The PDK used here is ASAP7 with modified .lib files: the timing, capacitance and power values were changed, while the .lef, .gds and wire RC files are unchanged. All results below are for the modified .lib, and differ from what the original PDK gives.

## src/rtl/traffic_light_monitor.sv

```systemverilog
// traffic_light_monitor: passive phase-order / phase-duration checker for a two-road light controller.
// Latency: 1 cycle from a tick sample to every registered output. No backpressure; observes only.
// Optional macro TRAFFIC_LIGHT_MONITOR_PHASE_COUNT_EN enables the completed-phase counter.
module traffic_light_monitor #(
  parameter int GREEN_DELAY  = 30,
  parameter int YELLOW_DELAY = 5,
  parameter int CNT_W        = 8
) (
  input  logic        clock,
  input  logic        reset_n,
  input  logic        tick,
  input  logic        r1,
  input  logic        y1,
  input  logic        g1,
  input  logic        r2,
  input  logic        y2,
  input  logic        g2,
  input  logic        clear_errors,
  output logic [1:0]  phase,
  output logic        phase_valid,
  output logic        illegal_pattern,
  output logic        seq_error,
  output logic        timing_error,
  output logic        fault,
  output logic [15:0] phase_count
);

  typedef enum logic [1:0] {IDLE = 2'd0, ALIGN = 2'd1, TRACK = 2'd2} state_t;

  state_t           state_q, state_d;
  logic [CNT_W-1:0] cnt_q, cnt_d;
  logic [1:0]       phase_q, phase_d;
  logic             valid_q, valid_d;
  logic             ill_q, ill_d;
  logic             seq_q, seq_d;
  logic             tim_q, tim_d;
  logic             fault_q, fault_d;

  logic [5:0]       lights;
  logic             legal;
  logic [1:0]       dec;
  logic             same;
  logic             succ;
  logic [CNT_W-1:0] exp_dur;
  logic [CNT_W-1:0] cnt_inc;
  logic             set_ill, set_seq, set_tim;

  assign lights = {r1, y1, g1, r2, y2, g2};

  // Decode the light pattern and derive the comparisons against the current phase.
  always_comb begin
    legal = 1'b1;
    dec   = 2'd0;
    case (lights)
      6'b100001: dec = 2'd0;  // RG
      6'b100010: dec = 2'd1;  // RY
      6'b001100: dec = 2'd2;  // GR
      6'b010100: dec = 2'd3;  // YR
      default:   legal = 1'b0;
    endcase
    same    = (dec == phase_q);
    succ    = (dec == phase_q + 2'd1);
    exp_dur = phase_q[0] ? CNT_W'(YELLOW_DELAY) : CNT_W'(GREEN_DELAY);
    cnt_inc = (cnt_q == {CNT_W{1'b1}}) ? cnt_q : cnt_q + 1'b1;
  end

  // Next-state: FSM, duration counter, phase and the per-sample error events.
  always_comb begin
    state_d = state_q;
    cnt_d   = cnt_q;
    phase_d = phase_q;
    valid_d = valid_q;
    set_ill = 1'b0;
    set_seq = 1'b0;
    set_tim = 1'b0;
    if (tick) begin
      if (!legal) begin
        set_ill = 1'b1;
        state_d = IDLE;
        cnt_d   = '0;
        valid_d = 1'b0;
      end else begin
        case (state_q)
          IDLE: begin
            state_d = ALIGN;
            phase_d = dec;
            valid_d = 1'b1;
            cnt_d   = CNT_W'(1);
          end
          ALIGN: begin
            // Partial phase: counted but never judged on length.
            if (same) begin
              cnt_d = cnt_inc;
            end else begin
              if (succ) state_d = TRACK;
              else      set_seq = 1'b1;
              phase_d = dec;
              cnt_d   = CNT_W'(1);
            end
          end
          TRACK: begin
            if (same) begin
              // Flag on the sample that makes the phase one tick too long.
              if (cnt_q == exp_dur) begin
                set_tim = 1'b1;
                state_d = ALIGN;
              end
              cnt_d = cnt_inc;
            end else begin
              if (succ) begin
                if (cnt_q != exp_dur) set_tim = 1'b1;
              end else begin
                set_seq = 1'b1;
                state_d = ALIGN;
              end
              phase_d = dec;
              cnt_d   = CNT_W'(1);
            end
          end
          default: begin
            state_d = IDLE;
            cnt_d   = '0;
            valid_d = 1'b0;
          end
        endcase
      end
    end
  end

  // Sticky flags: a detection in the same cycle overrides clear_errors.
  always_comb begin
    ill_d   = set_ill | (ill_q & ~clear_errors);
    seq_d   = set_seq | (seq_q & ~clear_errors);
    tim_d   = set_tim | (tim_q & ~clear_errors);
    fault_d = ill_d | seq_d | tim_d;
  end

  // State and output registers.
  always_ff @(posedge clock or negedge reset_n) begin
    if (!reset_n) begin
      state_q <= IDLE;
      cnt_q   <= '0;
      phase_q <= 2'd0;
      valid_q <= 1'b0;
      ill_q   <= 1'b0;
      seq_q   <= 1'b0;
      tim_q   <= 1'b0;
      fault_q <= 1'b0;
    end else begin
      state_q <= state_d;
      cnt_q   <= cnt_d;
      phase_q <= phase_d;
      valid_q <= valid_d;
      ill_q   <= ill_d;
      seq_q   <= seq_d;
      tim_q   <= tim_d;
      fault_q <= fault_d;
    end
  end

  assign phase           = phase_q;
  assign phase_valid     = valid_q;
  assign illegal_pattern = ill_q;
  assign seq_error       = seq_q;
  assign timing_error    = tim_q;
  assign fault           = fault_q;

`ifdef TRAFFIC_LIGHT_MONITOR_PHASE_COUNT_EN
  logic [15:0] phase_count_q, phase_count_d;
  logic        adv_ok;

  // A checked phase completes on an in-order, correct-length TRACK transition.
  always_comb begin
    adv_ok        = tick & legal & (state_q == TRACK) & succ & (cnt_q == exp_dur);
    phase_count_d = phase_count_q + {15'd0, adv_ok};
  end

  // Completed-phase counter, cleared only by reset.
  always_ff @(posedge clock or negedge reset_n) begin
    if (!reset_n) phase_count_q <= 16'd0;
    else          phase_count_q <= phase_count_d;
  end

  assign phase_count = phase_count_q;
`else
  assign phase_count = 16'd0;
`endif

endmodule

```

## config.mk

```make
export PLATFORM = asap7
export DESIGN_NAME = traffic_light_monitor
export DESIGN_NICKNAME = d
export VERILOG_FILES = /design/src/rtl/traffic_light_monitor.sv
export SDC_FILE = /design/constraint.sdc
export NUM_CORES = 1
export LEC_CHECK = 0
export ABC_AREA = 1
export BC_NLDM_LIB_FILES = /design/modified/asap7sc7p5t_AO_RVT_FF_nldm_211120.lib /design/modified/asap7sc7p5t_INVBUF_RVT_FF_nldm_220122.lib /design/modified/asap7sc7p5t_OA_RVT_FF_nldm_211120.lib /design/modified/asap7sc7p5t_SIMPLE_RVT_FF_nldm_211120.lib /design/modified/asap7sc7p5t_SEQ_RVT_FF_nldm_220123.lib
export BUFFER_PORTS_ARGS = -buffer_cell BUFx4_ASAP7_75t_R
export CAP_MARGIN = 20
export CORE_UTILIZATION = 30
export CORNER = BC
export CTS_CLUSTER_SIZE = 8
export DETAILED_ROUTE_END_ITERATION = 16
export SLEW_MARGIN = 20
export SYNTH_ARGS = -nofsm -noshare
export SYNTH_HDL_FRONTEND = slang
export SYNTH_SLANG_ARGS = --single-unit
```

## constraint.sdc

```tcl
# times in ps, capacitances in fF
create_clock -name clock -period 260 [get_ports clock]
set_input_delay 13 -clock clock [delete_from_list [all_inputs] [get_ports clock]]
set_output_delay 13 -clock clock [all_outputs]
set_load 0.5 [all_outputs]
```

## asap7_excerpts/config.mk

```make
# Some lines of asap7/config.mk
# The design's config.mk overrides what is set with ?=.
export DONT_USE_CELLS          = *x1p*_ASAP7* *xp*_ASAP7*
export DONT_USE_CELLS          += SDF* ICG*
export IO_PLACER_H             ?= M4
export IO_PLACER_V             ?= M5
export MIN_ROUTING_LAYER       ?= M2
export MIN_CLK_ROUTING_LAYER   ?= M4
export MAX_ROUTING_LAYER       ?= M7
```

## asap7_excerpts/tech.lef

```lef
# Some lines of asap7/lef/asap7_tech_1x_201209.lef
LAYER M2
  TYPE ROUTING ;
  DIRECTION HORIZONTAL ;
  WIDTH 0.018 ;
  PITCH 0.045 0.036 ;
END M2
LAYER M3
  TYPE ROUTING ;
  DIRECTION VERTICAL ;
  PITCH 0.036 ;
  WIDTH 0.018 ;
END M3
LAYER M4
  TYPE ROUTING ;
  DIRECTION HORIZONTAL ;
  PITCH 0.048 ;
  WIDTH 0.024 ;
END M4
LAYER M5
  TYPE ROUTING ;
  DIRECTION VERTICAL ;
  PITCH 0.048 ;
  WIDTH 0.024 ;
END M5
LAYER M6
  TYPE ROUTING ;
  DIRECTION HORIZONTAL ;
  PITCH 0.064 ;
  WIDTH 0.032 ;
END M6
LAYER M7
  TYPE ROUTING ;
  DIRECTION VERTICAL ;
  PITCH 0.064 ;
  WIDTH 0.032 ;
  TYPE ROUTING ;
  DIRECTION VERTICAL ;
END M7
# Some lines of asap7/lef/asap7sc7p5t_28_R_1x_220121a.lef
SITE asap7sc7p5t
  CLASS CORE ;
  SIZE 0.054 BY 0.270 ;
END asap7sc7p5t
```

## asap7_excerpts/setRC.tcl

```tcl
# Some lines of asap7/setRC.tcl
# Resistance in kohm and capacitance in fF, per um of wire. Final timing uses extracted values instead.
set_layer_rc -layer M2 -resistance 4.62311E-02 -capacitance 1.84542E-01
set_layer_rc -layer M3 -resistance 3.63251E-02 -capacitance 1.53955E-01
set_layer_rc -layer M4 -resistance 2.03083E-02 -capacitance 1.89434E-01
set_layer_rc -layer M5 -resistance 1.93005E-02 -capacitance 1.71593E-01
set_layer_rc -layer M6 -resistance 1.18619E-02 -capacitance 1.76146E-01
set_layer_rc -layer M7 -resistance 1.25311E-02 -capacitance 1.47030E-01
set_wire_rc -signal -resistance 3.23151E-02 -capacitance 1.73323E-01
set_wire_rc -clock -resistance 5.13971E-02 -capacitance 1.44549E-01
```

## asap7_excerpts/modified/cells.lib

```liberty
/* modified .lib: these are not the original PDK's values */
/* Excerpt of the modified library that the flow read. It holds, for a selection of cell families,
   the type with the most instances after synthesis of the first run. Some cells of the worst setup
   path after layout of the first run are included. Delay tables are given for some arcs of that
   path, cut to the rows and columns near its slews and loads. The other tables are samples, cut to
   their first index points. Units and nominal conditions, the same in each file, are given once.
   Other cells, attributes and tables are omitted. */
/* /design/modified/asap7sc7p5t_AO_RVT_FF_nldm_211120.lib (modified) */
library (asap7sc7p5t_AO_RVT_FF_nldm_211120) {
  delay_model : table_lookup;
  capacitive_load_unit (1,ff);
  leakage_power_unit : "1pW";
  time_unit : "1ps";
  voltage_unit : "1V";
  nom_voltage : 0.77;
  lu_table_template (delay_template_7x7_x1) {
    variable_1 : input_net_transition;
    variable_2 : total_output_net_capacitance;
  }
  cell (AO21x1_ASAP7_75t_R) {
    area : 0.08748;
    pin (Y) {
      direction : output;
      function : "(A1 * A2) + (B)";
      timing () {
        related_pin : "A2";
        timing_sense : positive_unate;
        timing_type : combinational;
        cell_rise (delay_template_7x7_x1) {
          index_1 ("5, 10, 20");
          index_2 ("1.44, 2.88");
          values ( \
            "22.2846, 28.4663", \
            "24.3813, 30.5692", \
            "27.7645, 33.996" \
          );
        }
      }
    }
    pin (A1) {
      direction : input;
      capacitance : 0.651008;
    }
    pin (A2) {
      direction : input;
      capacitance : 0.665882;
    }
    pin (B) {
      direction : input;
      capacitance : 0.666186;
    }
  }
  cell (AOI21x1_ASAP7_75t_R) {
    area : 0.11664;
    leakage_power () {
      value : 51.7073;
    }
    pin (Y) {
      direction : output;
      function : "(!A1 * !B) + (!A2 * !B)";
    }
    pin (A1) {
      direction : input;
      capacitance : 1.30178;
    }
    pin (A2) {
      direction : input;
      capacitance : 1.14426;
    }
    pin (B) {
      direction : input;
      capacitance : 1.3037;
    }
  }
}
/* /design/modified/asap7sc7p5t_INVBUF_RVT_FF_nldm_220122.lib (modified) */
library (asap7sc7p5t_INVBUF_RVT_FF_nldm_211120) {
  lu_table_template (delay_template_7x7_x1) {
    variable_1 : input_net_transition;
    variable_2 : total_output_net_capacitance;
  }
  power_lut_template (power_template_7x7_x1) {
    variable_1 : input_transition_time;
    variable_2 : total_output_net_capacitance;
  }
  cell (BUFx2_ASAP7_75t_R) {
    area : 0.0729;
    leakage_power () {
      value : 66.9735;
    }
    pin (Y) {
      direction : output;
      function : "A";
      timing () {
        related_pin : "A";
        timing_sense : positive_unate;
        timing_type : combinational;
        cell_rise (delay_template_7x7_x1) {
          index_1 ("5, 10, 20");
          index_2 ("1.44, 2.88, 5.76");
          values ( \
            "11.1647, 13.1768, 16.7448", \
            "12.5062, 14.5133, 18.0834", \
            "14.8837, 16.8782, 20.4393" \
          );
        }
      }
    }
    pin (A) {
      direction : input;
      capacitance : 0.888645;
    }
  }
  cell (INVx1_ASAP7_75t_R) {
    area : 0.04374;
    leakage_power () {
      value : 18.5912;
    }
    pin (Y) {
      direction : output;
      function : "!A";
      timing () {
        related_pin : "A";
        timing_sense : negative_unate;
        timing_type : combinational;
        cell_fall (delay_template_7x7_x1) {
          index_1 ("5, 10");
          index_2 ("1.44, 2.88");
          values ( \
            "6.88909, 10.5077", \
            "8.57165, 12.2793" \
          );
        }
      }
      internal_power () {
        related_pin : "A";
        rise_power (power_template_7x7_x1) {
          index_1 ("5, 10");
          index_2 ("0.72, 1.44, 2.88");
          values ( \
            "0.252905, 0.260468, 0.266675", \
            "0.243504, 0.248056, 0.252663" \
          );
        }
      }
    }
    pin (A) {
      direction : input;
      capacitance : 1.00506;
    }
  }
}
/* /design/modified/asap7sc7p5t_OA_RVT_FF_nldm_211120.lib (modified) */
library (asap7sc7p5t_OA_RVT_FF_nldm_211120) {
  lu_table_template (delay_template_7x7_x1) {
    variable_1 : input_net_transition;
    variable_2 : total_output_net_capacitance;
  }
  cell (OAI21x1_ASAP7_75t_R) {
    area : 0.11664;
    leakage_power () {
      value : 44.8716;
    }
    pin (Y) {
      direction : output;
      function : "(!A1 * !A2) + (!B)";
      timing () {
        related_pin : "A1";
        timing_sense : negative_unate;
        timing_type : combinational;
        cell_rise (delay_template_7x7_x1) {
          index_1 ("10, 20");
          index_2 ("2.88, 5.76");
          values ( \
            "22.2479, 33.2961", \
            "27.1158, 38.2542" \
          );
        }
      }
    }
    pin (A1) {
      direction : input;
      capacitance : 1.59858;
    }
    pin (A2) {
      direction : input;
      capacitance : 1.39181;
    }
    pin (B) {
      direction : input;
      capacitance : 1.77877;
    }
  }
}
/* /design/modified/asap7sc7p5t_SIMPLE_RVT_FF_nldm_211120.lib (modified) */
library (asap7sc7p5t_SIMPLE_RVT_FF_nldm_250407) {
  lu_table_template (delay_template_7x7) {
    variable_1 : input_net_transition;
    variable_2 : total_output_net_capacitance;
  }
  power_lut_template (power_template_7x7) {
    variable_1 : input_transition_time;
    variable_2 : total_output_net_capacitance;
  }
  cell (AND2x2_ASAP7_75t_R) {
    area : 0.08748;
    cell_leakage_power : 52.092;
    leakage_power () {
      value : 52.092;
    }
    pin (Y) {
      direction : output;
      function : "(A * B)";
      internal_power () {
        related_pin : "B";
        rise_power (power_template_7x7) {
          index_1 ("5, 10");
          index_2 ("1.44, 2.88, 5.76");
          values ( \
            "1.04523, 1.08013, 1.11373", \
            "1.02942, 1.05993, 1.09693" \
          );
        }
      }
    }
    pin (A) {
      direction : input;
      capacitance : 0.825669;
    }
    pin (B) {
      direction : input;
      capacitance : 0.842436;
    }
  }
  cell (AND3x1_ASAP7_75t_R) {
    area : 0.08748;
    pin (Y) {
      direction : output;
      function : "(A * B * C)";
      timing () {
        related_pin : "C";
        timing_sense : positive_unate;
        timing_type : combinational;
        cell_rise (delay_template_7x7) {
          index_1 ("20, 40");
          index_2 ("0.72, 1.44");
          values ( \
            "16.9123, 19.2343", \
            "18.4494, 20.8363" \
          );
        }
      }
    }
    pin (A) {
      direction : input;
      capacitance : 0.95385;
    }
    pin (B) {
      direction : input;
      capacitance : 0.894173;
    }
    pin (C) {
      direction : input;
      capacitance : 0.942309;
    }
  }
  cell (MAJx2_ASAP7_75t_R) {
    area : 0.13122;
    cell_leakage_power : 107.23;
    leakage_power () {
      value : 107.23;
    }
    pin (Y) {
      direction : output;
      function : "(A * B) + (A * C) + (B * C)";
      timing () {
        related_pin : "A";
        timing_sense : positive_unate;
        timing_type : combinational;
        cell_rise (delay_template_7x7) {
          index_1 ("5, 10, 20");
          index_2 ("1.44, 2.88, 5.76");
          values ( \
            "22.7743, 26.2978, 32.3254", \
            "24.7536, 28.2717, 34.2846", \
            "28.6691, 32.1766, 38.1756" \
          );
        }
      }
    }
    pin (A) {
      direction : input;
      capacitance : 0.897721;
    }
    pin (B) {
      direction : input;
      capacitance : 1.70095;
    }
    pin (C) {
      direction : input;
      capacitance : 1.4648;
    }
  }
  cell (NAND2x1_ASAP7_75t_R) {
    area : 0.08748;
    cell_leakage_power : 33.5905;
    leakage_power () {
      value : 33.5905;
    }
    pin (Y) {
      direction : output;
      function : "(!A) + (!B)";
      timing () {
        related_pin : "A";
        timing_sense : negative_unate;
        timing_type : combinational;
        cell_rise (delay_template_7x7) {
          index_1 ("5, 10, 20");
          index_2 ("0.72, 1.44");
          values ( \
            "9.61613, 12.0989", \
            "11.6485, 14.1462", \
            "15.2449, 18.2167" \
          );
        }
      }
    }
    pin (A) {
      direction : input;
      capacitance : 1.60768;
    }
    pin (B) {
      direction : input;
      capacitance : 1.61002;
    }
  }
  cell (NOR2x1_ASAP7_75t_R) {
    area : 0.08748;
    cell_leakage_power : 21.1015;
    leakage_power () {
      value : 21.1015;
    }
    pin (Y) {
      direction : output;
      function : "(!A * !B)";
      timing () {
        related_pin : "A";
        timing_sense : negative_unate;
        timing_type : combinational;
        cell_rise (delay_template_7x7) {
          index_1 ("20, 40");
          index_2 ("0.72, 1.44");
          values ( \
            "15.8849, 19.7412", \
            "19.3859, 24.1308" \
          );
        }
      }
    }
    pin (A) {
      direction : input;
      capacitance : 1.25286;
    }
    pin (B) {
      direction : input;
      capacitance : 1.26982;
    }
  }
  cell (OR2x2_ASAP7_75t_R) {
    area : 0.08748;
    cell_leakage_power : 77.9633;
    leakage_power () {
      value : 77.9633;
    }
    pin (Y) {
      direction : output;
      function : "(A) + (B)";
      timing () {
        related_pin : "A";
        timing_sense : positive_unate;
        timing_type : combinational;
        cell_rise (delay_template_7x7) {
          index_1 ("5, 10");
          index_2 ("1.44, 2.88, 5.76");
          values ( \
            "22.1397, 25.7904, 32.2262", \
            "24.5588, 28.2001, 34.6478" \
          );
        }
      }
    }
    pin (A) {
      direction : input;
      capacitance : 0.838214;
    }
    pin (B) {
      direction : input;
      capacitance : 0.835181;
    }
  }
  cell (TIEHIx1_ASAP7_75t_R) {
    area : 0.04374;
    cell_leakage_power : 0.484314;
    leakage_power () {
      value : 0.484314;
    }
    pin (H) {
      direction : output;
      function : "1";
    }
  }
  cell (XOR2x2_ASAP7_75t_R) {
    area : 0.16038;
    cell_leakage_power : 72.5512;
    leakage_power () {
      value : 72.5512;
    }
    pin (Y) {
      direction : output;
      function : "(A * !B) + (!A * B)";
      timing () {
        related_pin : "A";
        timing_sense : non_unate;
        timing_type : combinational;
        cell_rise (delay_template_7x7) {
          index_1 ("5, 10, 20");
          index_2 ("1.44, 2.88, 5.76");
          values ( \
            "34.0328, 37.8417, 44.3255", \
            "36.1946, 40.0096, 46.4921", \
            "39.9543, 43.7725, 50.259" \
          );
        }
      }
    }
    pin (A) {
      direction : input;
      capacitance : 1.31449;
    }
    pin (B) {
      direction : input;
      capacitance : 1.4279;
    }
  }
}
/* /design/modified/asap7sc7p5t_SEQ_RVT_FF_nldm_220123.lib (modified) */
library (asap7sc7p5t_SEQ_RVT_FF_nldm_220123) {
  lu_table_template (delay_template_7x7) {
    variable_1 : input_net_transition;
    variable_2 : total_output_net_capacitance;
  }
  power_lut_template (passive_power_template_7x1) {
    variable_1 : input_transition_time;
  }
  cell (DFFASRHQNx1_ASAP7_75t_R) {
    area : 0.37908;
    leakage_power () {
      value : 158.257;
    }
    pin (QN) {
      direction : output;
      function : "IQN";
      timing () {
        related_pin : "CLK";
        timing_sense : non_unate;
        timing_type : rising_edge;
        cell_fall (delay_template_7x7) {
          index_1 ("20, 40");
          index_2 ("1.44, 2.88, 5.76");
          values ( \
            "53.7287, 61.3189, 72.876", \
            "58.7048, 66.284, 77.8505" \
          );
        }
      }
    }
    pin (CLK) {
      direction : input;
      capacitance : 0.689318;
      internal_power () {
        when : "(!D * !RESETN * !SETN * !QN)";
        rise_power (passive_power_template_7x1) {
          index_1 ("5, 10");
          values ( \
            "0.612135, 0.603278" \
          );
        }
      }
    }
    pin (D) {
      direction : input;
      capacitance : 0.854098;
    }
    pin (RESETN) {
      direction : input;
      capacitance : 1.09999;
    }
    pin (SETN) {
      direction : input;
      capacitance : 1.59531;
    }
    ff (IQN,IQNN) {
      clear : "!SETN";
      clocked_on : "CLK";
      next_state : "!D";
      preset : "!RESETN";
    }
  }
}
```

# results with the modified .lib
## Word level (Yosys, flattened, before mapping)

Index checks and enable logic that the tools add are counted.

- Add/sub/neg operators: 2
- Equal/unequal tests: 18
- Multiplexer cells: 32
- Bitwise logic cells: 9
- Reductions and logical operators: 8

Operator list:

| operator | number |
|---|---|
| $mux 8 | 3 |
| $mux 1 | 16 |
| $pmux 8 s2 | 1 |
| $mux 2 | 7 |
| $eq 6x6->1 const B | 2 |
| $ne 4x4->1 const B | 3 |
| $pmux 2 s3 | 2 |
| $add 8x1->8 const B | 1 |
| $eq 8x5->1 | 1 |
| $eq 8x8->1 const B | 1 |
| $ne 8x5->1 | 1 |
| $eq 6x4->1 const B | 1 |
| $eq 6x5->1 const B | 1 |
| $ne 3x3->1 const B | 2 |
| $mux 5 | 1 |
| $or 1x1->1 | 5 |
| $reduce_and 5->1 | 1 |
| $eq 2x2->1 | 2 |
| $ne 2x2->1 const B | 2 |
| $pmux 2 s2 | 1 |
| $reduce_and 2->1 | 2 |
| $reduce_and 4->1 | 1 |
| $reduce_or 4->1 | 1 |
| $and 1x1->1 | 3 |
| other kinds (8) | 8 |

- Register bits after elaboration: 17
- Input port bits: 10
- Word-level logic and storage cells: 77

## Longest topological paths before layout

Gate-level depths: netlist of the first run.

- Depth after elaboration: 11
- Depth in mapped cells: 12

## Worst setup path after synthesis of the first run

OpenSTA, ideal clock, no wires.

- Path kind: flip-flop to flip-flop
- Start: reg cnt_q[0]
- End: reg cnt_q[5]
- Library setup time: 17.6 ps
- Arrival time: 244.1 ps
- Data required time: 242.4 ps
- Setup slack: -1.7 ps
- Stages on the path, launching flop included: 9
- Path buffers: 0
- Cells stage by stage: DFFASRHQNx1 INVx1 AND3x1 AND3x1 AND3x1 NOR2x1 AND3x1 XOR2x2 AND2x2

- Word-level cells in the longest chain between the ends: 5

Ends and longest elaborated chain:

| element | RTL line | text |
|---|---|---|
| start: declaration | 31 | `logic [CNT_W-1:0] cnt_q, cnt_d;` |
| start signal: assignment | 151 | `cnt_q <= cnt_d;` |
| $add 8x1->8 | 64 | `cnt_inc = (cnt_q == {CNT_W{1'b1}}) ? cnt_q : cnt_q + 1'b1;` |
| $mux 8 | 64 |  |
| $mux 8 | 92, 102 |  |
| $pmux 8 s2 | 83 | `case (state_q)` |
| $mux 8 | 77 | `if (!legal) begin` |

Parallel ways exist; a longest one is shown, timed or not. The select of a mux whose other input is x is not followed.
A chain may end at the register's enable or synchronous reset.

## Final worst setup path of the first run

- Start: reg cnt_q[4]
- End: reg state_q[0]

- Word-level cells in the longest chain between the ends: 3

Ends and longest elaborated chain:

| element | RTL line | text |
|---|---|---|
| $eq 8x5->1 | 104 | `if (cnt_q == exp_dur) begin` |
| $ne 4x4->1 (no line) | -- |  |
| $reduce_and 5->1 (no line) | -- |  |
| end signal: assignment | 150 | `state_q <= state_d;` |
| end: declaration | 30 | `state_t state_q, state_d;` |

No other way between the ends.

## Cells and area after synthesis of the first run, for the excerpt's cell types

Instances and area:

| cell | number | area of all instances (sq um) |
|---|---|---|
| INVx1 | 32 | 1.400 |
| AND2x2 | 21 | 1.837 |
| AND3x1 | 18 | 1.575 |
| DFFASRHQNx1 | 17 | 6.444 |
| BUFx2 | 17 | 1.239 |
| NAND2x1 | 13 | 1.137 |
| OAI21x1 | 10 | 1.166 |
| AOI21x1 | 6 | 0.700 |
| NOR2x1 | 6 | 0.525 |
| XOR2x2 | 5 | 0.802 |
| AO21x1 | 5 | 0.437 |
| OR2x2 | 2 | 0.175 |
| MAJx2 | 1 | 0.131 |
| TIEHIx1 | 1 | 0.044 |
| types not in the excerpt (14) | 36 | 4.214 |
| total | 190 | 21.826 |

## Worst setup path after layout of the first run, arc by arc

Loads are pin plus wire capacitance. Wire resistance can move a delay away from a plain table lookup.

- Path kind: flip-flop to flip-flop
- Launch clock arrival: 31.9 ps

Arcs:

| cell | arc | edge in and out | input wire delay (ps) | input transition (ps) | output load (fF) | arc delay (ps) | output arrival (ps) |
|---|---|---|---|---|---|---|---|
| DFFASRHQNx1 | CLK -> QN | rise -> fall | 0.0 | 24.2 | 3.57 | 65.0 | 97.0 |
| INVx1 | A -> Y | fall -> rise | 0.2 | 37.3 | 1.96 | 18.3 | 115.5 |
| AND2x2 | A -> Y | rise -> rise | 0.1 | 22.9 | 2.98 | 18.1 | 133.6 |
| AO21x1 | A2 -> Y | rise -> rise | 0.2 | 12.0 | 1.99 | 27.4 | 161.2 |
| AND3x1 | C -> Y | rise -> rise | 0.1 | 23.1 | 1.03 | 18.1 | 179.5 |
| INVx1 | A -> Y | rise -> fall | 0.0 | 9.9 | 2.61 | 11.5 | 191.0 |
| AND3x1 | C -> Y | fall -> fall | 0.1 | 16.6 | 1.70 | 15.6 | 206.7 |
| OAI21x1 | A1 -> Y | fall -> rise | 0.1 | 10.1 | 4.54 | 28.5 | 235.4 |
| AOI21x1 | A2 -> Y | rise -> fall | 0.3 | 48.5 | 1.35 | 19.1 | 254.7 |
| NOR2x1 | A -> Y | fall -> rise | 0.1 | 32.0 | 0.96 | 19.4 | 274.2 |

- Arrival time: 274.3 ps
- Data required time: 277.8 ps
- Setup slack: 3.4 ps

# results with the modified .lib
==> results of run 1 <==
[report_power, final]
| group | leakage, nW | total, mW | internal (mW) | switching, mW |
|---|---|---|---|---|
| Clock | 0.134 | 0.0649 | 0.0234 | 0.0416 |
| Sequential | 1.50 | 0.146 | 0.138 | 0.00789 |
| Combinational | 8.24 | 0.222 | 0.110 | 0.112 |
[worst max path at each step]
stage | startpoint | slack (ps) | endpoint | cells past startpoint
6_report | cnt_q[4] | 3 | state_q[0] | 9
5_1_grt | cnt_q[4] | -5 | state_q[1] | 9
4_1_cts | cnt_q[4] | 0.3 | state_q[0] | 9
3_5_place_dp | phase[0] | 3 | cnt_q[1] | 7
3_3_place_gp | phase[0] | 5 | cnt_q[1] | 7
2_1_floorplan | phase[0] | 0.4 | cnt_q[1] | 7
[kinds of logic (layout without fill, tap and decap cells)]
kind of cell             after synthesis  after routing  synth area share (%)
AO/OA/AOI/OAI                         25             25                  12.6
AND/OR/NAND/NOR                       81             81                  37.3
XOR/XNOR                               7              7                  5.28
adder cells (fa/ha/maj)                1              1                 0.601
other                                  2             33                 0.401
flip-flops                            17             17                  29.5
buffers and inverters                 57             74                  14.3
[layout by cell type, fill, tap and decap left out, drive strengths merged, types with 3 or more instances in the layout]
master	n
AND2	24
AND3	23
AND4	3
AO21	5
AOI21	6
BUF	34
DFFASRHQN	17
INV	40
NAND2	20
NOR2	8
OA21	3
OAI21	10
TIEHI	17
TIELO	16
XOR2	6
[metal layers]
layer | part of all wire, % | up-vias | track usage, %
M1 | - | 629 | -
M2 | 40 | 797 | 9.30
M3 | 48 | 75 | 8.54
M4 | 7.1 | 22 | 1.65
M5 | 4.4 | 0 | 1.41
M6 | 0 | 0 | 0
M7 | 0 | - | 0
[critical path: stages (launching register included)]
cell and delay [ps]:
DFFASRHQNx1 65, INVx1 18, AND2x2 18, AO21x1 27, AND3x1 18, INVx1 11
AND3x1 16, OAI21x1 29, AOI21x1 19, NOR2x1 19
[area by class of cell]
| type | instances | area (µm²) | share of cell area [%] |
|---|---|---|---|
| Clock buffer | 4 | 0.292 | 1.08 |
| Inverter | 40 | 1.91 | 7.08 |
| Multi-Input combinational cell | 114 | 12.3 | 45.4 |
| Sequential cell | 17 | 6.44 | 23.9 |
| Tap cell | 62 | 1.81 | 6.70 |
| Tie cell | 33 | 1.44 | 5.35 |
| Timing Repair Buffer | 30 | 2.83 | 10.5 |
[state kept, by name (all words and copies together) (netlist names)]
signal	count
cnt_q	8
fault	1
illegal_pattern	1
phase	2
phase_valid	1
seq_error	1
state_q	2
timing_error	1
[per-stage QoR]
stage               setup TNS, ps  instances
finish                          0        300
global route                -11.0        300
CTS                             0        299
detailed placement              0        293
global placement                0        293
floorplan                       0        221
[timing repair]
action                     CTS  global route
setup endpoints to repair    0             8
setup buffers                0             1
hold buffers                 2             0
resized for setup            0             3
hold endpoints to repair    17             0
==> impl_metrics.toml, run 1 <==
[routing]
dr_wl_m4_um = 26
via_per_inst = 5.08
ant_nets = 0
routed_wl_um = 365
wl_m3_um = 175
drt_iter0_drc = 48
first_pass_iters = 3
vias = 1523
post_drt_wl_per_cell_um = 1.22
wl_m2_um = 146
post-route-drc-count = 0

[critical_path]
crit_fanout = 4
timing.rr.start = "cnt_q[4]"
r2r_end = "state_q[0]"
cp.required_ps = 278
arrival_ps = 274
reg2regPathDepth = 9
critPathLaunchType = "flop"
end_kind = "flop"
rrSetupSlack_ps = 3
crit_type = "reg -> reg"

[timing]
setup_viol = 0
hold_violations = 0
skew_ps = 3.30
slew_viol_final = 0
setup_ws_ps = 3.44
tightest_slew_ps = 74.0
min_period_over_period_pct = 98.7
rsz0062_at_grt = "true"
clock.fmax_mhz = 3900
relSlewSlack_pct = 76.9
holdWs_ps = 1.19
period_needed_ps = 257

[place]
gp_congestion = 0.559
pre_cts_slack_ps = 3.29
placed_area_um2 = 26.4
portBuffers = 16
hpwl_um = 307

[logic_synthesis]
synth_flop_cell = "DFFASRHQNx1"
synthCells = 190
ys_types = 28
synth_seq_cells = 17
synth_area_per_cell_um2 = 0.115
yosys.area.top_type = "DFFASRHQNx1"
yosys-top-cells-area = "DFFASRHQNx1 (30%), AND2x2 (8.4%), AND3x1 (7.2%)"
ys.warnings.count = 1
yosysMostFrequentCell = "INVx1"
yosys-top-cells-count = "INVx1 (32), AND2x2 (21), AND3x1 (18)"
synth_area_um2 = 21.8
async_reset_ff_share_pct = 100
yosysTopAreaCellShare_pct = 29.5
ys_seq_area_share_pct = 29.5

[die]
placementRows = 31
die_area_um2 = 111
core_um2 = 71.0
start_util_pct = 30.8
dieWidth_um = 10.5
die_h_um = 10.5
ios = 33

[pwr]
peakVddDrop_v = 0.00436
powerDensity_nw_per_um2 = 16000
p_leak_nw = 9.87
power.total_mw = 0.433

[finish]
area_growth_pct = 23.6
nFillCells = 372
num_antenna_cells = 0
post-route-util_pct = 38.0
fin_nets = 249
design_area_um2 = 27.0
drive_gt1_share_pct = 40.3

[clock_network]
path_clk_slew_ps = 25
clock-sinks = 17
cts_tree = "built"
clock-root-buffer = "BUFx2"
worstSkewPairLatency_ps = 33
h-tree-depth = 1
cts_max_path_buffers = 2
cts_buffers = 3

[global_routing]
grt_max_degree = 18
grt_first_pass_wirelength_um = 626
grt_usage_pct = 4.29
grt_pass1_vias = 1504
grt_remaining_overflow = 0

[status]
status = "complete, no violations"

[hold_path]
min_path_type = "in -> async"

[run]
maxCapViolCount = 0
Note: power is estimated with default switching activity, not from simulation.
==> run 2, diff against run 1 <==
--- a/config.mk
+++ b/config.mk
@@ -9,7 +9,7 @@
 export BC_NLDM_LIB_FILES = /design/modified/asap7sc7p5t_AO_RVT_FF_nldm_211120.lib /design/modified/asap7sc7p5t_INVBUF_RVT_FF_nldm_220122.lib /design/modified/asap7sc7p5t_OA_RVT_FF_nldm_211120.lib /design/modified/asap7sc7p5t_SIMPLE_RVT_FF_nldm_211120.lib /design/modified/asap7sc7p5t_SEQ_RVT_FF_nldm_220123.lib
 export BUFFER_PORTS_ARGS = -buffer_cell BUFx4_ASAP7_75t_R
 export CAP_MARGIN = 20
-export CORE_UTILIZATION = 30
+export CORE_UTILIZATION = 32
 export CORNER = BC
 export CTS_CLUSTER_SIZE = 8
 export DETAILED_ROUTE_END_ITERATION = 16
# results with the modified .lib
==> run 2 against run 1 <==
  * Utilization rose by 2.6 points
  * Wire length is 0.82% lower
  * Count of clock-buffer cells in the layout stayed put
  * Sequential cell count stayed put
  * Power increased by 1.5%
  * Cell count stayed put
  * First-iteration DRC count fell by 46%
  * Global-route usage up 0.43 points
  * Critical path depth fell by 1
  * Critical endpoint unchanged
==> impl_metrics.toml, run 2 (synthesis results as in run 1) <==
[clock_network]
cts_tree = "built"
worstSkewPairLatency_ps = 32
cts_max_path_buffers = 2
cts_buffers = 3
clock-sinks = 17
h-tree-depth = 1
clock-root-buffer = "BUFx2"
path_clk_slew_ps = 24

[global_routing]
grt_usage_pct = 4.72
grt_first_pass_wirelength_um = 640
grt_remaining_overflow = 0
grt_max_degree = 18
grt_pass1_vias = 1502

[die]
placementRows = 30
start_util_pct = 32.8
die_h_um = 10.3
die_area_um2 = 105
dieWidth_um = 10.3
core_um2 = 66.5
ios = 33

[status]
status = "complete, no violations"

[finish]
largest_reg_flops = 8
fin_nets = 251
area_growth_pct = 23.8
drive_gt1_share_pct = 40.0
top_register = "cnt_q"
final_common_cell = "INVx1"
num_antenna_cells = 0
layout_common_cells = "INVx1 (31), AND2x2 (21), DFFASRHQNx1 (17), TIEHIx1 (17)"
post-route-util_pct = 40.7
design_area_um2 = 27.0

[hold_path]
min_path_type = "in -> async"

[timing]
hold_violations = 0
skew_ps = 2.77
period_needed_ps = 256
holdWs_ps = 2.72
clock.fmax_mhz = 3910
tightest_slew_ps = 76.5
setup_viol = 0
tns_ps = 0
min_period_over_period_pct = 98.4
rsz0062_at_grt = "true"
relSlewSlack_pct = 76.1
slew_viol_final = 0

[routing]
highest_layer = "M5"
routed_wl_um = 362
via_per_inst = 5.14
first_pass_iters = 4
wl_m2_um = 137
ant_nets = 0
post-route-drc-count = 0
post_drt_wl_per_cell_um = 1.21
drt_iter0_drc = 26
vias = 1541
wl_m3_um = 176
dr_wl_m4_um = 30

[critical_path]
cpPeakStageDelay_ps = 63
cp.required_ps = 279
crit_top_cell = "OAI21x1"
crit_fanout = 4
arrival_ps = 275
critPathLaunchType = "flop"
rrSetupSlack_ps = 4
timing.rr.start = "phase[1]"
reg2regPathDepth = 8
r2r_end = "state_q[0]"
cp_cell_sequence = "INVx1 -> OAI21x1 -> NAND2x1 -> NAND2x2 -> AND2x2 -> OAI21x1 -> AOI21x1 -> NOR2x1"
end_kind = "flop"
crit_type = "reg -> reg"
slowest_stage = "DFFASRHQNx1"

[pwr]
powerDensity_nw_per_um2 = 16200
peakVddDrop_v = 0.00327
p_leak_nw = 10.0

[place]
portBuffers = 16
gp_congestion = 0.536
hpwl_um = 307
placed_area_um2 = 26.5

[run]
maxCapViolCount = 0
[run 2: cell types whose count changed in the layout (fill, tap and decap cells not counted), sizes merged]
cell  change
BUF       +2
[run 2: timing repair]
item                                    in CTS  in global routing
setup buffers                                1                  0
endpoints found under the setup margin       1                  3
gates resized for setup                      0                  1
hold buffers                                 2                  0
hold endpoints to repair                    17                  0
pin swaps                                    0                  6
[run 2: area by class of cell]
class / instances / area [µm²]
fillers: 360 / 39.5
multi-input cells: 114 / 12.2
flip-flops and latches: 17 / 6.44
repair buffers: 32 / 3.00
inverters: 40 / 1.90
well taps: 60 / 1.75
tie cells: 33 / 1.44
clock buffers: 4 / 0.292
[run 2: worst max path at each step]
stage	from	end	slack, ps
final	phase[1]	state_q[0]	4
after global routing	phase[1]	state_q[0]	-8
after CTS	phase[1]	state_q[0]	1
after detailed placement	phase[1]	state_q[0]	3
after global placement	phase[1]	state_q[0]	5
after floorplan	phase[0]	cnt_q[1]	0.4
[run 2: critical path, delay by kind of cell, from the launching register on]
| family | cells | cell delay [ps] |
|---|---|---|
| AND/OR/NAND/NOR | 4 | 84 |
| AO/OA/AOI/OAI | 3 | 72 |
| flip-flops | 1 | 63 |
| buffers and inverters | 1 | 21 |
[run 2: stage by stage]
stage | std cells | power [mW] | worst slack [ps]
CTS | 300 | 0.442 | 1.09
global route | 300 | 0.452 | -8.36
detailed placement | 293 | 0.378 | 3.20
floorplan | 221 | 0.328 | 0.359
global placement | 293 | 0.378 | 4.91
finish | 300 | 0.439 | 4.19
[run 2: layer usage]
| layer | vias to the layer above | GRT usage [%] |
|---|---|---|
| M7 | - | 0 |
| M6 | 0 | 0 |
| M5 | 0 | 1.28 |
| M4 | 24 | 1.99 |
| M3 | 75 | 9.20 |
| M2 | 810 | 10.6 |
| M1 | 632 | - |
[run 2: where the power goes]
group | leakage, nW | switching (mW) | total [mW] | internal, mW
combinational | 8.37 | 0.114 | 0.229 | 0.114
clock | 0.134 | 0.0417 | 0.0650 | 0.0234
sequential | 1.50 | 0.00709 | 0.145 | 0.138
==> run 3, diff against run 2 <==
==> constraint.sdc (replaced) <==
# times in ps, capacitances in fF
create_clock -name clock -period 260 [get_ports clock]
set_input_delay 39 -clock clock [delete_from_list [all_inputs] [get_ports clock]]
set_output_delay 39 -clock clock [all_outputs]
set_load 0.5 [all_outputs]
# results with the modified .lib
==> run 3 against run 2 <==
  * Clock skew grew 0.52 ps
  * Utilization increased by 1.4 points
  * Sequential cell count is the same
  * First-iteration DRC count rose by 42%
  * Wire length up 5.0%
  * Cell count up 3.0%
  * Worst hold slack better by 7.5 ps
  * Setup slack lost 0.40 ps
  * Highest routed layer unchanged
  * Critical endpoint unchanged
==> impl_metrics.toml, run 3 (synthesis results as in run 1) <==
[status]
status = "complete, no violations"

[die]
dieWidth_um = 10.3
start_util_pct = 32.8
die_area_um2 = 105
die_h_um = 10.3
ios = 33
core_um2 = 66.5
placementRows = 30

[routing]
first_pass_iters = 2
ant_nets = 0
post_drt_wl_per_cell_um = 1.23
drt_iter0_drc = 37
wl_m2_um = 153
routed_wl_um = 380
dr_wl_m4_um = 20
vias = 1553
post-route-drc-count = 0
via_per_inst = 5.03
wl_m3_um = 188

[clock_network]
cts_buffers = 3
clock-root-buffer = "BUFx2"
worstSkewPairLatency_ps = 33
h-tree-depth = 1
cts_tree = "built"
path_clk_slew_ps = 27
cts_max_path_buffers = 2
clock-sinks = 17

[timing]
tightest_slew_ps = 57.2
period_needed_ps = 256
clock.fmax_mhz = 3900
skew_ps = 3.28
rsz0062_at_grt = "true"
slew_viol_final = 0
relSlewSlack_pct = 82.1
holdWs_ps = 10.2
min_period_over_period_pct = 98.5
setup_viol = 0
setup_ws_ps = 3.79
hold_violations = 0

[global_routing]
grt_max_degree = 18
grt_first_pass_wirelength_um = 656
grt_usage_pct = 4.88
grt_remaining_overflow = 0
grt_pass1_vias = 1562

[hold_path]
min_path_type = "in -> async"

[critical_path]
critPathLaunchType = "flop"
arrival_ps = 276
crit_type = "reg -> reg"
slowest_stage = "DFFASRHQNx1"
crit_fanout = 4
cp_cell_sequence = "INVx1 -> AND2x2 -> AO21x1 -> AND3x1 -> INVx1 -> AND3x1 -> OAI21x1 -> AOI21x1 -> NOR2x1"
cpPeakStageDelay_ps = 64
end_kind = "flop"
cp.required_ps = 279

[finish]
drive_gt1_share_pct = 42.2
final_common_cell = "INVx1"
largest_reg_flops = 8
num_antenna_cells = 0
top_register = "cnt_q"
area_growth_pct = 28.3
fin_nets = 260
nFillCells = 385
layout_common_cells = "INVx1 (31), BUFx3 (24), AND2x2 (21)"

[place]
hpwl_um = 328
portBuffers = 16
gp_congestion = 0.529
pre_cts_slack_ps = -11.9

[pwr]
powerDensity_nw_per_um2 = 16800
p_leak_nw = 10.9
peakVddDrop_v = 0.00393

[run]
maxCapViolCount = 0
[run 3: changes by cell type in the layout (fill, tap and decap cells not counted)]
cell,change
BUFx12,+1
BUFx2,-2
BUFx3,+10
[run 3: where the power goes]
| part | internal (mW) | switching [mW] | total, mW |
|---|---|---|---|
| combinational | 0.116 | 0.115 | 0.231 |
| sequential | 0.138 | 0.00748 | 0.146 |
| clock | 0.0472 | 0.0454 | 0.0926 |
[run 3: routing by layer]
layer	track usage [%]	share of wire [%]
M3	9.93	49
M4	1.47	5.3
M7	0	0
M2	10.7	40
M6	0	0
M5	1.62	4.7
[run 3: path summary, 6_finish.rpt]
kind                          start               to  slack (ps)  depth (start not counted)
max                        cnt_q[4]       state_q[0]           4                          9
min                         reset_n      phase_valid          10                          2
max reg2reg                cnt_q[4]       state_q[0]           4                          9
min reg2reg                cnt_q[6]         cnt_q[6]          59                          1
max in group asynchronous   reset_n         cnt_q[3]         233                          2
min in group clock             tick  illegal_pattern          33                          3
[run 3: layout make-up]
| class | count | area (µm²) | area share, % |
|---|---|---|---|
| Clock buffer | 4 | 0.452 | 1.61 |
| Inverter | 40 | 1.90 | 6.77 |
| Multi-Input combinational cell | 114 | 12.2 | 43.6 |
| Sequential cell | 17 | 6.44 | 23.0 |
| Tap cell | 60 | 1.75 | 6.25 |
| Tie cell | 33 | 1.44 | 5.16 |
| Timing Repair Buffer | 41 | 3.81 | 13.6 |
[run 3: worst max-delay path: cells and delay by family, from the launching register on]
| family | cells | cell delay [ps] |
|---|---|---|
| AND/OR/NAND/NOR | 4 | 73 |
| flip-flops | 1 | 64 |
| buffers and inverters | 2 | 29 |
| AO/OA/AOI/OAI | 3 | 75 |
[run 3: metrics by stage]
stage / TNS [ps] / cell area, µm² / std cells / total power, mW / utilization, %
CTS: 0 / 27.7 / 306 / 0.472 / 41.7
detailed placement: -58.8 / 27.1 / 300 / 0.382 / 40.8
finish: 0 / 28.0 / 309 / 0.470 / 42.1
floorplan: 0 / 23.2 / 221 / 0.328 / -
global route: -11.4 / 28.0 / 309 / 0.484 / 42.1
global placement: -49.6 / 27.1 / 300 / 0.381 / 40.8
[run 3: what timing repair did]
action	CTS	global route
setup buffers	2	2
hold buffers	0	1
pin swaps	7	3
setup endpoints to repair	2	4
endpoints found under the hold margin	0	6
gates resized for setup	0	1
